### src/rtl/alu_seq_if.sv
// Request/response bundle between the system controller and alu_seq.
// Signal names follow the controller-side register map.
interface alu_seq_if #(
  parameter int OPW  = 8,
  parameter int RESW = 2*OPW
);
  logic [OPW-1:0]  A;
  logic [OPW-1:0]  B;
  logic [3:0]      ALU_FUN;
  logic            Enable;
  logic [RESW-1:0] ALU_OUT;
  logic            OUT_VALID;
  logic            BUSY;
  logic            DIV_ZERO;

  modport master (output A, B, ALU_FUN, Enable,
                  input  ALU_OUT, OUT_VALID, BUSY, DIV_ZERO);
  modport slave  (input  A, B, ALU_FUN, Enable,
                  output ALU_OUT, OUT_VALID, BUSY, DIV_ZERO);
endinterface

### src/rtl/alu_seq.sv
// Sequential ALU: single-cycle logic/arith/compare/shift, iterative MUL/DIV/MOD
// taking OPW cycles, with BUSY handshake and divide-by-zero flag.
module alu_seq #(
  parameter int OPW  = 8,
  parameter int RESW = 2*OPW
) (
  input  logic       CLK,
  input  logic       RST,
  alu_seq_if.slave   bus
);
  localparam int CW = $clog2(OPW+1);
  localparam logic [3:0] F_ADD = 4'd0,  F_SUB = 4'd1,  F_MUL = 4'd2,  F_DIV = 4'd3,
                         F_AND = 4'd4,  F_OR  = 4'd5,  F_NAND = 4'd6, F_NOR = 4'd7,
                         F_XOR = 4'd8,  F_XNOR = 4'd9, F_EQ  = 4'd10, F_GT  = 4'd11,
                         F_LT  = 4'd12, F_SHR = 4'd13, F_SHL = 4'd14, F_MOD = 4'd15;

  typedef enum logic {IDLE, CALC} state_t;

  state_t          state_q;
  logic [CW-1:0]   cnt_q;
  logic [3:0]      op_q;
  logic [RESW-1:0] opa_q;   // MUL: shifting multiplicand; DIV/MOD: dividend -> quotient
  logic [OPW-1:0]  opb_q;   // MUL: shifting multiplier;   DIV/MOD: divisor
  logic [RESW-1:0] acc_q;   // MUL: product;               DIV/MOD: partial remainder
  logic [RESW-1:0] alu_out_q;
  logic            out_valid_q, busy_q, div_zero_q;

  logic [RESW-1:0] ae, be, sc_res, mul_acc_nx;
  logic [OPW:0]    rem_sh, rem_nx;
  logic [OPW-1:0]  quo_nx;
  logic            ge, last;

  always_comb begin
    ae = {{OPW{1'b0}}, bus.A};
    be = {{OPW{1'b0}}, bus.B};
    sc_res = '0;
    case (bus.ALU_FUN)
      F_ADD:  sc_res = ae + be;
      F_SUB:  sc_res = ae - be;
      F_AND:  sc_res = {{OPW{1'b0}}, bus.A & bus.B};
      F_OR:   sc_res = {{OPW{1'b0}}, bus.A | bus.B};
      F_NAND: sc_res = {{OPW{1'b0}}, ~(bus.A & bus.B)};
      F_NOR:  sc_res = {{OPW{1'b0}}, ~(bus.A | bus.B)};
      F_XOR:  sc_res = {{OPW{1'b0}}, bus.A ^ bus.B};
      F_XNOR: sc_res = {{OPW{1'b0}}, ~(bus.A ^ bus.B)};
      F_EQ:   sc_res = (bus.A == bus.B) ? RESW'(1) : '0;
      F_GT:   sc_res = (bus.A >  bus.B) ? RESW'(2) : '0;
      F_LT:   sc_res = (bus.A <  bus.B) ? RESW'(3) : '0;
      F_SHR:  sc_res = ae >> 1;
      F_SHL:  sc_res = ae << 1;
      default: sc_res = '0;
    endcase

    mul_acc_nx = acc_q + (opb_q[0] ? opa_q : '0);
    // Restoring division step: shift next dividend bit into the remainder.
    rem_sh = {acc_q[OPW-1:0], opa_q[OPW-1]};
    ge     = rem_sh >= {1'b0, opb_q};
    rem_nx = ge ? rem_sh - {1'b0, opb_q} : rem_sh;
    quo_nx = {opa_q[OPW-2:0], ge};
    last   = (cnt_q == CW'(OPW-1));
  end

  always_ff @(posedge CLK or posedge RST) begin
    if (RST) begin
      state_q     <= IDLE;
      cnt_q       <= '0;
      op_q        <= '0;
      opa_q       <= '0;
      opb_q       <= '0;
      acc_q       <= '0;
      alu_out_q   <= '0;
      out_valid_q <= 1'b0;
      busy_q      <= 1'b0;
      div_zero_q  <= 1'b0;
    end else begin
      out_valid_q <= 1'b0;
      case (state_q)
        IDLE: if (bus.Enable) begin
          if (bus.ALU_FUN == F_MUL ||
              ((bus.ALU_FUN == F_DIV || bus.ALU_FUN == F_MOD) && bus.B != '0)) begin
            op_q    <= bus.ALU_FUN;
            opa_q   <= ae;
            opb_q   <= bus.B;
            acc_q   <= '0;
            cnt_q   <= '0;
            busy_q  <= 1'b1;
            state_q <= CALC;
          end else if (bus.ALU_FUN == F_DIV || bus.ALU_FUN == F_MOD) begin
            alu_out_q   <= (bus.ALU_FUN == F_DIV) ? '1 : ae;
            out_valid_q <= 1'b1;
            div_zero_q  <= 1'b1;
          end else begin
            alu_out_q   <= sc_res;
            out_valid_q <= 1'b1;
            div_zero_q  <= 1'b0;
          end
        end
        CALC: begin
          cnt_q <= cnt_q + CW'(1);
          if (op_q == F_MUL) begin
            acc_q <= mul_acc_nx;
            opa_q <= opa_q << 1;
            opb_q <= opb_q >> 1;
          end else begin
            acc_q <= {{(RESW-OPW-1){1'b0}}, rem_nx};
            opa_q <= {{OPW{1'b0}}, quo_nx};
          end
          if (last) begin
            alu_out_q   <= (op_q == F_MUL) ? mul_acc_nx :
                           (op_q == F_DIV) ? {{OPW{1'b0}}, quo_nx} :
                                             {{(RESW-OPW-1){1'b0}}, rem_nx};
            out_valid_q <= 1'b1;
            div_zero_q  <= 1'b0;
            busy_q      <= 1'b0;
            state_q     <= IDLE;
          end
        end
        default: state_q <= IDLE;
      endcase
    end
  end

  assign bus.ALU_OUT   = alu_out_q;
  assign bus.OUT_VALID = out_valid_q;
  assign bus.BUSY      = busy_q;
  assign bus.DIV_ZERO  = div_zero_q;
endmodule

### src/flat_wrapper.sv
// flat-port wrapper written by rule: the top's interface ports become plain ports
module alu_seq_flat 
#(
  parameter int OPW  = 8,
  parameter int RESW = 2*OPW
)
  (CLK, RST, bus_A, bus_B, bus_ALU_FUN, bus_Enable, bus_ALU_OUT, bus_OUT_VALID, bus_BUSY, bus_DIV_ZERO);
  alu_seq_if #(.OPW(OPW), .RESW(RESW)) bus_i ();
  input  logic CLK;
  input  logic RST;
  input wire logic [$bits(bus_i.A)-1:0] bus_A;
  input wire logic [$bits(bus_i.B)-1:0] bus_B;
  input wire logic [$bits(bus_i.ALU_FUN)-1:0] bus_ALU_FUN;
  input wire logic [$bits(bus_i.Enable)-1:0] bus_Enable;
  output wire logic [$bits(bus_i.ALU_OUT)-1:0] bus_ALU_OUT;
  output wire logic [$bits(bus_i.OUT_VALID)-1:0] bus_OUT_VALID;
  output wire logic [$bits(bus_i.BUSY)-1:0] bus_BUSY;
  output wire logic [$bits(bus_i.DIV_ZERO)-1:0] bus_DIV_ZERO;
  assign bus_i.A = bus_A;
  assign bus_i.B = bus_B;
  assign bus_i.ALU_FUN = bus_ALU_FUN;
  assign bus_i.Enable = bus_Enable;
  assign bus_ALU_OUT = bus_i.ALU_OUT;
  assign bus_OUT_VALID = bus_i.OUT_VALID;
  assign bus_BUSY = bus_i.BUSY;
  assign bus_DIV_ZERO = bus_i.DIV_ZERO;
  alu_seq #(.OPW(OPW), .RESW(RESW)) u_core (.CLK(CLK), .RST(RST), .bus(bus_i));
endmodule
### config.mk
export PLATFORM = asap7
export DESIGN_NAME = alu_seq_flat
export DESIGN_NICKNAME = d
export VERILOG_FILES = /design/src/rtl/alu_seq_if.sv /design/src/rtl/alu_seq.sv /design/src/flat_wrapper.sv
export SDC_FILE = /design/constraint.sdc
export NUM_CORES = 1
export LEC_CHECK = 0
export ABC_AREA = 1
export BUFFER_PORTS_ARGS = -buffer_cell BUFx4_ASAP7_75t_R
export CORE_MARGIN = 0.75
export CORE_UTILIZATION = 68
export CORNER = BC
export CTS_BUF_LIST = BUFx16f_ASAP7_75t_R
export CTS_CLUSTER_SIZE = 24
export DETAILED_ROUTE_END_ITERATION = 6
export GPL_TIMING_DRIVEN = 0
export PLACE_DENSITY = 0.95
export SLEW_MARGIN = 30
export SYNTH_ARGS = -nofsm -noshare
export SYNTH_HDL_FRONTEND = slang
export SYNTH_SLANG_ARGS = --single-unit
### constraint.sdc
# times in ps, capacitances in fF
create_clock -name CLK -period 755 [get_ports CLK]
set_clock_uncertainty 10 [all_clocks]
set_input_delay 151 -clock CLK [delete_from_list [all_inputs] [get_ports CLK]]
set_output_delay 151 -clock CLK [all_outputs]
set_load 5 [all_outputs]
==> results of run 1 <==
-- power groups by stage --
stage          registers [W]  logic [W]  clock network (W)
2_1_floorplan       0.000250   0.000753                  0
3_3_place_gp        0.000257   0.000849                  0
3_5_place_dp        0.000258   0.000862                  0
4_1_cts             0.000257   0.000870           0.000184
5_1_grt             0.000261   0.000907           0.000189
6_report            0.000258   0.000880           0.000185
-- logic make-up after synthesis --
family	share of synthesized area
other	0.000408
AOI/OAI and AO/OA	0.291
adders and majority gates	0.0113
DFF	0.240
and+or+nand+nor	0.309
xor gates and xnor gates	0.0555
buffers and inverters	0.0918
-- state kept, by name, summed over array words and instances (netlist names) --
name and cells:
u_core.bus.ALU_OUT 16, u_core.op_q 4, u_core.bus.OUT_VALID 1, u_core.cnt_q 4
u_core.opb_q 8, u_core.opa_q 16, u_core.acc_q 16, u_core.bus.DIV_ZERO 1
u_core.bus.BUSY 1, u_core.state_q 1
-- final cells by class --
type                       instances  area share
inverter                         144      0.0537
clock buffer                       9      0.0240
tap                               92      0.0223
timing repair buffer              34      0.0320
multi-input combinational        662       0.594
buffer                            33      0.0281
sequential                        68       0.214
tie                               68      0.0247
clock inverter                     7     0.00690
-- worst reg2reg max path: stages, from the launching register on --
cell and delay [ps]:
DFFASRHQNx1 53, BUFx6f 24, NOR2x1 16, FAx1 28
INVx1 20, OA21x2 22, OAI21x1 19, NAND2x1 17
NAND3x1 22, BUFx3 30, OAI21x1 18, AOI21x1 12
NOR2x1 13, OAI21x1 11
-- through the flow --
| stage | worst slack (ps) | power [W] |
|---|---|---|
| floorplan | 402 | 0.00100 |
| global placement | 382 | 0.00111 |
| detailed placement | 380 | 0.00112 |
| CTS | 416 | 0.00131 |
| global route | 405 | 0.00136 |
| finish | 411 | 0.00132 |
-- worst min-delay path by stage --
stage                                            start  depth (start not counted)  slack [ps]                            to
after global routing      u_core.acc_q[12]$_DFFE_PP0P_                          1          29  u_core.acc_q[12]$_DFFE_PP0P_
after global placement    u_core.opa_q[15]$_DFFE_PP0P_                          1          28  u_core.opa_q[15]$_DFFE_PP0P_
after floorplan           u_core.opa_q[15]$_DFFE_PP0P_                          1          27  u_core.opa_q[15]$_DFFE_PP0P_
final                     u_core.acc_q[12]$_DFFE_PP0P_                          1          28  u_core.acc_q[12]$_DFFE_PP0P_
after detailed placement  u_core.acc_q[12]$_DFFE_PP0P_                          1          28  u_core.acc_q[12]$_DFFE_PP0P_
after CTS                 u_core.acc_q[12]$_DFFE_PP0P_                          1          28  u_core.acc_q[12]$_DFFE_PP0P_
-- layout by cell type, fill, tap and decap left out, types with 8 or more instances in the layout --
master and count:
BUFx2 14, BUFx3 9, XOR2x2 29, BUFx4 32, AOI22x1 17, BUFx16f 10
NAND3x1 13, INVx2 11, AND3x1 13, AO221x1 8, DFFASRHQNx1 68, AO21x1 48
OAI21x1 82, NAND2x1 121, BUFx6f 9, NOR2x2 12, TIEHIx1 68, AO32x1 10
NOR2x1 112, OA21x2 28, AOI21x1 63, INVx1 133, AND2x2 43, OR4x1 8
-- layer usage --
layer / vias up / GRT usage / wire length, um
M7: - / 0 / 0
M4: 103 / 0.0437 / 370
M3: 749 / 0.332 / 1250
M6: 0 / 0 / 0
M5: 2 / 0.0229 / 50
M2: 4458 / 0.357 / 779
M1: 3096 / - / -
==> parameters.txt, run 1 <==
Parameter                              Value

Status
  Result of the run ... complete, no violations

Cells and area
  Diodes inserted ... 0
  Total non-filler cell area in the finished layout ... 120 sq um
  Number of nets in the finished design ... 1047
  Area taken by flip-flops and latches ... 25.8 sq um
  Area growth from synthesis to layout ... 12.3%
  Area occupied by multi-input gates ... 71.6 sq um
  Share of layout cells above drive strength 1 ... 0.224
  Final instance count without filler cells ... 1117
  Post-Route Utilization ... 0.774
  Number of fill cells ... 688

Synth
  Synthesis warning total ... 1
  Largest cells by area after synthesis ... DFFASRHQNx1 (24%), NAND2x1 (9.9%), NOR2x1 (9.1%), OAI21x1 (8.9%), AOI21x1 (6.9%)
  Share of synthesized registers carrying an async set or reset ... 1.00
  Cell type with the highest aggregate area in the netlist ... DFFASRHQNx1
  Synth Instances ... 908
  Number of distinct standard cells referenced by the synthesized netlist ... 40
  Share of the yosys chip area belonging to registers ... 0.240
  Top cells by instance count after synthesis ... INVx1 (134), NAND2x1 (121), NOR2x1 (112)
  Number of flip-flops and latches in the synthesized netlist ... 68
  Fraction of synthesized cell area taken by the top area cell type ... 0.240
  Primary FF master, synth ... DFFASRHQNx1
  Mean instance size in the synthesized netlist ... 0.118 sq um
  Count leader, synth ... INVx1
  Post-Syn Area ... 107 sq um

Worst setup path
  RR Startpoint ... u_core.opb_q[0]$_DFFE_PP0P_
  Worst setup slack for register-to-register paths ... 426 ps
  Startpoint of the worst setup timing path ... bus_A[2]
  Cell with the largest stage delay on the worst path ... AOI21x1
  Critical path depth ... 12
  Endpoint of the worst setup timing path ... u_core.bus.ALU_OUT[10]$_DFFE_PP0P_
  Number of buffers and inverters on the critical path ... 3
  Critical-path cell list ... BUFx4, BUFx6f, INVx2, NAND2x1, NAND2x2, NAND2x1, OAI21x1, NAND2x2, NAND3x1, NAND2x1, AOI21x1, AOI21x1
  Largest stage delay, worst path ... 34 ps
  Reg-to-reg critical path endpoint ... u_core.bus.ALU_OUT[6]$_DFFE_PP0P_
  CP Data Required Time ... 774 ps
  Crit path kind ... in2reg
  Nature of the critical path startpoint ... input port
  Arrival time of the worst setup path ... 363 ps
  Most used cell, CP ... NAND2x1
  Highest fanout seen on the critical path ... 8
  Reg2reg path depth ... 13
  Crit path capture type ... flip-flop
  Kind of cell adding the most delay to the critical path ... simple AND/OR/NAND/NOR gates

CTS
  Post-CTS setup repair buffer count ... 0
  Sinks on Clock Net ... 68
  Cts hold-fix bufs ... 0
  Cell at the root of the clock tree ... BUFx16f
  Clock tree from TritonCTS ... done
  Clock transition at the register clock pins on the worst setup and hold paths after CTS ... 9 ps
  Insertion delay of the later-clocked pin in the worst-skew pair ... 40 ps
  Post-cts gate resize count ... 0
  Clock tree buffer depth ... 2
  Cts bufs inserted ... 9
  Count of H-tree levels built during CTS ... 3

STA
  Setup repair after global routing missed its margin ... no
  Actual transition at the worst max-transition pin ... 70.6 ps
  Relative max-transition margin ... 0.779
  Post-route worst hold slack ... 28.5 ps
  Final Max Slew Viols ... 0
  Final critical path time including I/O delays and setup ... 344 ps
  Final clock period utilization by the worst path ... 0.456
  Finish-stage setup viols ... 0
  Final-report hold violation count ... 0
  Final total negative setup slack ... 0 ps
  Peak clock frequency supported by timing ... 2900 MHz

Placement
  Placed wire-length estimate after detailed placement ... 1890 um
  DP Area ... 117 sq um
  Final estimated routing congestion in global placement ... 0.613
  Port Buffers ... 32
  Placed insts ... 1101

Pwr
  Leakage power ... 68.7 nW
  Power density relative to cell area ... 11000 nW/um^2
  Reported net switching power ... 0.000660 W
  Switching power share of the total ... 0.499
  Combinational share of power ... 0.665
  Clock share of power ... 0.140
  Internal cell power ... 0.000663 W
  Maximum ir drop on the vdd rail ... 4.25 mV
  Register share of total power ... 0.195

GRT
  Number of global-route vias before repair ... 7718
  Maximum number of pins on one net before global-route repair ... 31
  Total grt overflow ... 0
  Global-route wire length before repair ... 3870 um
  Overall global routing resource usage ... 0.156

Route
  Length of the first detailed-routing pass in iterations ... 4
  Antenna violation net count after detailed routing ... 0
  Routed vias ... 8408
  Violation count after the first detailed-route iteration ... 208
  Routed wire length per instance ... 2.20 um
  Wire length after detailed routing ... 2450 um
  Vias per Instance ... 7.53
  Number of remaining DRC errors ... 0

Die
  Row count ... 46
  Die span in y ... 14.1 um
  Width of the die ... 14.1 um
  Core Area ... 156 sq um
  Starting utilization of the core area ... 0.689
  Full die area ... 198 sq um
  I/O pin count ... 42

Hold path
  Path class of the lowest-slack min-delay path ... reg2reg

Run
  Max capacitance violation total ... 0
Note: power is estimated with default switching activity, not from simulation.
==> run 2: changes to the inputs <==
Settings changed: ABC_AREA 1 to 0, CORE_UTILIZATION 68 to 57, PLACE_DENSITY 0.95 to 0.88.
Clock period 755 ps to 280 ps, I/O delays scaled along.
==> parameters.txt, run 2 <==
Parameter                              Value

Status
  Result of the run ... complete, but fails checks
  Violations in the final reports ... negative setup slack

Worst setup path
  Highest fanout seen on the critical path ... 2 (-6)
  Number of buffers and inverters on the critical path ... 4 (+1)
  RR Startpoint ... u_core.opb_q[0]$_DFFE_PP0P_
  Critical-path cell list ... BUFx6f, BUFx12f, INVx8, AND2x4, FAx1, INVx1, FAx1, MAJx2, AO221x1, AND3x1, OR4x1, XNOR2x2, OA211x2, AOI211x1
  Largest stage delay, worst path ... 42 ps (+8 ps)
  Crit path kind ... reg2reg
  Kind of cell adding the most delay to the critical path ... adder cells
  Reg-to-reg critical path endpoint ... u_core.bus.ALU_OUT[7]$_DFFE_PP0P_
  Cell with the largest stage delay on the worst path ... DFFASRHQNx1
  Crit path capture type ... flip-flop
  Nature of the critical path startpoint ... flip-flop
  CP Data Required Time ... 292 ps (-482 ps)
  Worst setup slack for register-to-register paths ... -48 ps (-475 ps)
  Arrival time of the worst setup path ... 341 ps (-23 ps)
  Reg2reg path depth ... 14 (+1)
  Most used cell, CP ... FAx1

CTS
  Count of H-tree levels built during CTS ... 3 (unchanged)
  Clock tree buffer depth ... 2 (unchanged)
  Cts hold-fix bufs ... 0 (unchanged)
  Sinks on Clock Net ... 68 (unchanged)
  Insertion delay of the later-clocked pin in the worst-skew pair ... 39 ps (about the same)
  Clock tree from TritonCTS ... done
  Cts bufs inserted ... 9 (unchanged)
  Clock transition at the register clock pins on the worst setup and hold paths after CTS ... 9 ps (about the same)
  Cell at the root of the clock tree ... BUFx16f

Synth
  Cell type with the highest aggregate area in the netlist ... DFFASRHQNx1
  Post-Syn Area ... 104 sq um (-3.1%)
  Count leader, synth ... INVx1
  Share of synthesized registers carrying an async set or reset ... 1.00 (unchanged)
  Largest cells by area after synthesis ... DFFASRHQNx1 (25%), XNOR2x2 (6.2%), BUFx2 (4.6%), AO21x1 (4.3%), AO221x1 (3.6%)
  Number of distinct standard cells referenced by the synthesized netlist ... 45 (+13%)
  Synthesis warning total ... 1 (unchanged)
  Mean instance size in the synthesized netlist ... 0.127 sq um (+7.7%)
  Primary FF master, synth ... DFFASRHQNx1
  Top cells by instance count after synthesis ... INVx1 (75), DFFASRHQNx1 (68), BUFx2 (66)
  Fraction of synthesized cell area taken by the top area cell type ... 0.248 (+0.00776)
  Number of flip-flops and latches in the synthesized netlist ... 68 (unchanged)
  Synth Instances ... 817 (-10%)
  Share of the yosys chip area belonging to registers ... 0.248 (+0.00776)

Cells and area
  Most frequent standard cell in the layout excluding fill and tap cells ... INVx1
  Area growth from synthesis to layout ... 18.7%
  Area taken by flip-flops and latches ... 25.8 sq um (unchanged)
  Number of nets in the finished design ... 983 (-6.1%)
  Area occupied by multi-input gates ... 70.6 sq um (-1.4%)
  Final instance count without filler cells ... 1059 (-5.2%)
  Number of fill cells ... 865 (+26%)
  Diodes inserted ... 0 (unchanged)
  Commonest cells after routing, fill and taps aside ... INVx1 (70), DFFASRHQNx1 (68), TIEHIx1 (68)
  Share of layout cells above drive strength 1 ... 0.431 (+0.206)

Route
  Violation count after the first detailed-route iteration ... 323 (+55%)
  Antenna violation net count after detailed routing ... 0 (unchanged)
  Length of the first detailed-routing pass in iterations ... 5 (+1)
  Wire length after detailed routing ... 2610 um (+6.5%)
  Vias per Instance ... 8.25 (+9.6%)
  Routed vias ... 8733 (+3.9%)
  Routed wire length per instance ... 2.47 um (+12%)
  Number of remaining DRC errors ... 0 (unchanged)

Die
  Width of the die ... 15 um (+6.7%)
  Die span in y ... 15 um (+6.7%)
  Row count ... 49 (+6.5%)
  Starting utilization of the core area ... 0.584 (-0.105)
  Core Area ... 178 sq um (+14%)
  Full die area ... 225 sq um (+14%)
  I/O pin count ... 42 (unchanged)

STA
  Setup WS post-layout ... -48.2 ps (-459 ps)
  Final-report hold violation count ... 0 (unchanged)
  Finish-stage setup viols ... 27 (+27)
  Actual transition at the worst max-transition pin ... 87.0 ps (+16.4 ps)
  Post-route worst hold slack ... 28.7 ps (+0.203 ps)
  Final total negative setup slack ... -592 ps (-592 ps)
  Peak clock frequency supported by timing ... 3050 MHz
  Final Max Slew Viols ... 0 (unchanged)
  Final clock period utilization by the worst path ... 1.17
  Setup repair after global routing missed its margin ... yes
  Relative max-transition margin ... 0.728 (-0.0513)
  Final critical path time including I/O delays and setup ... 328 ps

GRT
  Maximum number of pins on one net before global-route repair ... 26 (-16%)
  Number of global-route vias before repair ... 7610 (-1.4%)
  Total grt overflow ... 0 (unchanged)
  Global-route wire length before repair ... 3940 um (+1.7%)
  Overall global routing resource usage ... 0.137 (-0.0185)

Pwr
  Combinational share of power ... 0.711 (+0.046)
  Maximum ir drop on the vdd rail ... 9.33 mV (+120%)
  Reported net switching power ... 0.00171 W (+160%)
  Leakage power ... 74.6 nW (+8.6%)
  Switching power share of the total ... 0.423 (-0.0758)
  Internal cell power ... 0.00233 W (+250%)
  Clock share of power ... 0.125 (-0.015)
  Register share of total power ... 0.163 (-0.032)
  Power density relative to cell area ... 32800 nW/um^2 (+200%)

Placement
  Placed wire-length estimate after detailed placement ... 1910 um (+1.3%)
  Final estimated routing congestion in global placement ... 0.621 (+1.3%)
  Port Buffers ... 31 (-3.1%)
  Placed insts ... 1015 (-7.8%)

Hold path
  Path class of the lowest-slack min-delay path ... in2async

Run
  Max capacitance violation total ... 0 (unchanged)
run 2: cell types whose count changed in the layout (fill, tap and decap cells not counted), sizes merged, moves of 31 or more:
cell / change
BUF: +68
OR3: +31
AOI21: -40
INV: -69
NAND2: -84
OAI21: -61
NOR2: -86
XNOR2: +33
run 2: logic make-up after synthesis:
logic type / count (synthesis) / synth area share
DFF: 68 / 0.248
AOI/OAI and AO/OA: 251 / 0.302
and+or+nand+nor: 259 / 0.233
xor gates and xnor gates: 58 / 0.0895
buffers and inverters: 150 / 0.0862
adders and majority gates: 30 / 0.0407
other: 1 / 0.000421
run 2: worst max path at each step:
stage / start / end / cells after the start
floorplan: u_core.opb_q[0]$_DFFE_PP0P_ / u_core.bus.ALU_OUT[5]$_DFFE_PP0P_ / 14
CTS: u_core.opb_q[0]$_DFFE_PP0P_ / u_core.bus.ALU_OUT[7]$_DFFE_PP0P_ / 14
detailed placement: u_core.opb_q[0]$_DFFE_PP0P_ / u_core.bus.ALU_OUT[7]$_DFFE_PP0P_ / 14
global placement: u_core.opb_q[0]$_DFFE_PP0P_ / u_core.bus.ALU_OUT[7]$_DFFE_PP0P_ / 14
finish: u_core.opb_q[0]$_DFFE_PP0P_ / u_core.bus.ALU_OUT[7]$_DFFE_PP0P_ / 14
global route: u_core.opb_q[0]$_DFFE_PP0P_ / u_core.bus.ALU_OUT[7]$_DFFE_PP0P_ / 14
run 2: cell type report:
type / count / share of cell area
Buffer: 74 / 0.0562
Tap cell: 98 / 0.0232
Multi-Input combinational cell: 598 / 0.573
Clock inverter: 7 / 0.00887
Inverter: 76 / 0.0290
Clock buffer: 9 / 0.0234
Tie cell: 68 / 0.0241
Timing Repair Buffer: 61 / 0.0537
Sequential cell: 68 / 0.209
run 2: metal layers:
metal  wire length (um)  global-route usage  share of wire
M6                    3                   0         0.0011
M2                  794               0.296           0.30
M5                   63              0.0291          0.024
M3                 1420               0.313           0.54
M4                  337              0.0222           0.13
M7                    0                   0              0
run 2: repair_timing:
| action | CTS | global route |
|---|---|---|
| setup buffers | 10 | 15 |
| gates cloned | 1 | 2 |
| setup endpoints to repair | 36 | 43 |
| pin swaps | 17 | 33 |
| resized for setup | 14 | 27 |
run 2: stage by stage:
step	setup WS (ps)	total power, W	utilization	instance area (sq um)
after CTS	-49.9	0.00388	0.675	120
final	-48.2	0.00404	0.693	123
after floorplan	-48.8	0.00292	-	108
after detailed placement	-71.6	0.00327	0.644	115
after global placement	-68.8	0.00324	0.641	114
after global routing	-53.3	0.00414	0.693	123
run 2: power groups by stage:
| stage | Clock, W | Sequential, W | Combinational (W) |
|---|---|---|---|
| final | 0.000507 | 0.000660 | 0.00287 |
| after global routing | 0.000519 | 0.000666 | 0.00295 |
| after CTS | 0.000506 | 0.000664 | 0.00271 |
| after detailed placement | 0 | 0.000669 | 0.00260 |
| after global placement | 0 | 0.000668 | 0.00257 |
| after floorplan | 0 | 0.000654 | 0.00227 |
==> run 3: changes to the inputs <==
Settings changed: GPL_TIMING_DRIVEN 0 to not set, MAX_ROUTING_LAYER set to M5.
==> parameters.txt, run 3 (synthesized netlist as in run 2, its figures left out) <==
Parameter                              Value

Route
  Wire length after detailed routing ... 2650 um (+1.5%)
  Antenna violation net count after detailed routing ... 0 (unchanged)
  Number of remaining DRC errors ... 0 (unchanged)
  M2 layer wirelength in the final routing ... 810 um (+2.0%)
  Routed vias ... 8896 (+1.9%)
  Vias per Instance ... 8.07 (-2.1%)
  WL M3 ... 1400 um (-0.78%)
  Violation count after the first detailed-route iteration ... 294 (-9.0%)
  M4 wirelength from detailed routing ... 375 um (+11%)
  Routed wire length per instance ... 2.41 um (-2.5%)
  Length of the first detailed-routing pass in iterations ... 4 (-1)

Cells and area
  Most frequent standard cell in the layout excluding fill and tap cells ... BUFx3
  Diodes inserted ... 0 (unchanged)
  Final instance count without filler cells ... 1102 (+4.1%)
  Area growth from synthesis to layout ... 21.5%
  Number of nets in the finished design ... 1027 (+4.5%)
  Commonest cells after routing, fill and taps aside ... BUFx3 (120), INVx1 (70), DFFASRHQNx1 (68), TIEHIx1 (68), AO21x1 (50)
  Share of layout cells above drive strength 1 ... 0.451 (+0.0204)
  Total non-filler cell area in the finished layout ... 126 sq um (+2.4%)

GRT
  Total grt overflow ... 0 (unchanged)
  Global-route wire length before repair ... 4120 um (+4.7%)
  Maximum number of pins on one net before global-route repair ... 69 (+170%)
  Overall global routing resource usage ... 0.185 (+0.0479)
  Number of global-route vias before repair ... 7944 (+4.4%)

CTS
  Cts hold-fix bufs ... 0 (unchanged)
  Clock transition at the register clock pins on the worst setup and hold paths after CTS ... 9 ps (about the same)
  Clock tree from TritonCTS ... done
  Count of H-tree levels built during CTS ... 3 (unchanged)
  Sinks on Clock Net ... 68 (unchanged)
  Insertion delay of the later-clocked pin in the worst-skew pair ... 38 ps (about the same)
  Cell at the root of the clock tree ... BUFx16f
  Cts bufs inserted ... 9 (unchanged)
  Clock tree buffer depth ... 2 (unchanged)

Run
  Max capacitance violation total ... 0 (unchanged)

STA
  Final-report hold violation count ... 0 (unchanged)
  Finish-stage setup viols ... 21 (-22%)
  Post-route worst hold slack ... 28.6 ps (-0.0752 ps)
  Final clock period utilization by the worst path ... 1.08 (-0.0930)
  Final total negative setup slack ... -226 ps (+366 ps)
  Setup repair after global routing missed its margin ... yes
  Final critical path time including I/O delays and setup ... 302 ps (-26.0 ps)
  Peak clock frequency supported by timing ... 3310 MHz (+8.6%)
  Setup WS post-layout ... -22.2 ps (+26.0 ps)
  Actual transition at the worst max-transition pin ... 98.3 ps (+11.3 ps)
  Final Max Slew Viols ... 0 (unchanged)
  Relative max-transition margin ... 0.693 (-0.0352)

Die
  Die span in y ... 15 um (unchanged)
  I/O pin count ... 42 (unchanged)
  Starting utilization of the core area ... 0.584 (unchanged)
  Core Area ... 178 sq um (unchanged)
  Row count ... 49 (unchanged)
  Width of the die ... 15 um (unchanged)
  Full die area ... 225 sq um (unchanged)

Hold path
  Path class of the lowest-slack min-delay path ... reg2reg

Worst setup path
  CP Data Required Time ... 291 ps (about the same)
  Nature of the critical path startpoint ... flip-flop
  Crit path kind ... reg2reg
  Crit path capture type ... flip-flop
  Highest fanout seen on the critical path ... 2 (unchanged)
  Arrival time of the worst setup path ... 314 ps (-27 ps)

Pwr
  Maximum ir drop on the vdd rail ... 10.5 mV (+12%)
  Power density relative to cell area ... 32800 nW/um^2 (+0.16%)
  Total power of the final layout ... 0.00414 W (+2.5%)
  Leakage power ... 78.2 nW (+4.9%)

Placement
  Placed wire-length estimate after detailed placement ... 1950 um (+2.2%)
  Placed insts ... 1070 (+5.4%)
  Final estimated routing congestion in global placement ... 0.713 (+15%)
  Port Buffers ... 41 (+32%)
  DP Area ... 120 sq um (+4.4%)

Status
  Violations in the final reports ... negative setup slack
  Result of the run ... complete, but fails checks
==> run 3: path summary, 6_finish.rpt <==
kind | cells after the start | end | startpoint | slack (ps)
min in group asynchronous | 3 | u_core.cnt_q[2]$_DFFE_PP0P_ | RST | 34
max reg2reg | 12 | u_core.bus.ALU_OUT[7]$_DFFE_PP0P_ | u_core.opb_q[0]$_DFFE_PP0P_ | -22
min reg2reg | 1 | u_core.bus.ALU_OUT[10]$_DFFE_PP0P_ | u_core.bus.ALU_OUT[10]$_DFFE_PP0P_ | 29
min | 1 | u_core.bus.ALU_OUT[10]$_DFFE_PP0P_ | u_core.bus.ALU_OUT[10]$_DFFE_PP0P_ | 29
max in group asynchronous | 3 | u_core.opa_q[3]$_DFFE_PP0P_ | RST | 194
max | 12 | u_core.bus.ALU_OUT[7]$_DFFE_PP0P_ | u_core.opb_q[0]$_DFFE_PP0P_ | -22
==> run 3: what timing repair did <==
| item | in CTS | in global routing |
|---|---|---|
| cloned | 2 | 0 |
| pin swaps | 23 | 23 |
| setup buffers | 10 | 5 |
| resized for setup | 24 | 9 |
| endpoints found under the setup margin | 24 | 28 |
==> run 3: cell type report <==
| cell class | instances | area, sq um |
|---|---|---|
| fillers | 751 | 51.7 |
| multi-input cells | 598 | 70.1 |
| flip-flops and latches | 68 | 25.8 |
| well taps | 98 | 2.86 |
| tie cells | 68 | 2.97 |
| clock inverters | 6 | 0.496 |
| inverters | 76 | 3.53 |
| clock buffers | 9 | 2.89 |
| repair buffers | 179 | 17.6 |
==> run 3: stage by stage <==
stage                     utilization  setup WS [ps]
final                           0.710          -22.2
after global routing            0.710          -27.5
after CTS                       0.704          -17.0
after detailed placement        0.673          -33.9
after global placement          0.673          -26.4
after floorplan                     -          -48.8
==> run 3: metal layers <==
layer	GRT usage	share of wire
M2	0.314	0.31
M3	0.312	0.53
M4	0.0281	0.14
M5	0.0342	0.023
M6	-	0
M7	-	0
==> run 3: power breakdown <==
part	switching [W]	total, W	internal [W]
Combinational	0.00136	0.00292	0.00156
Sequential	0.000176	0.000731	0.000555
Clock	0.000184	0.000488	0.000304
Total	0.00172	0.00414	0.00242
==> run 3: worst max-delay path: stages, from the launching register on <==
cell	delay, ps
DFFASRHQNx1	52
INVx5	9
AND2x4	15
FAx1	16
INVx1	15
FAx1	21
MAJx2	26
AO221x1	25
AND3x1	15
OR4x1	24
XNOR2x2	22
OA211x2	24
AOI211x1	11
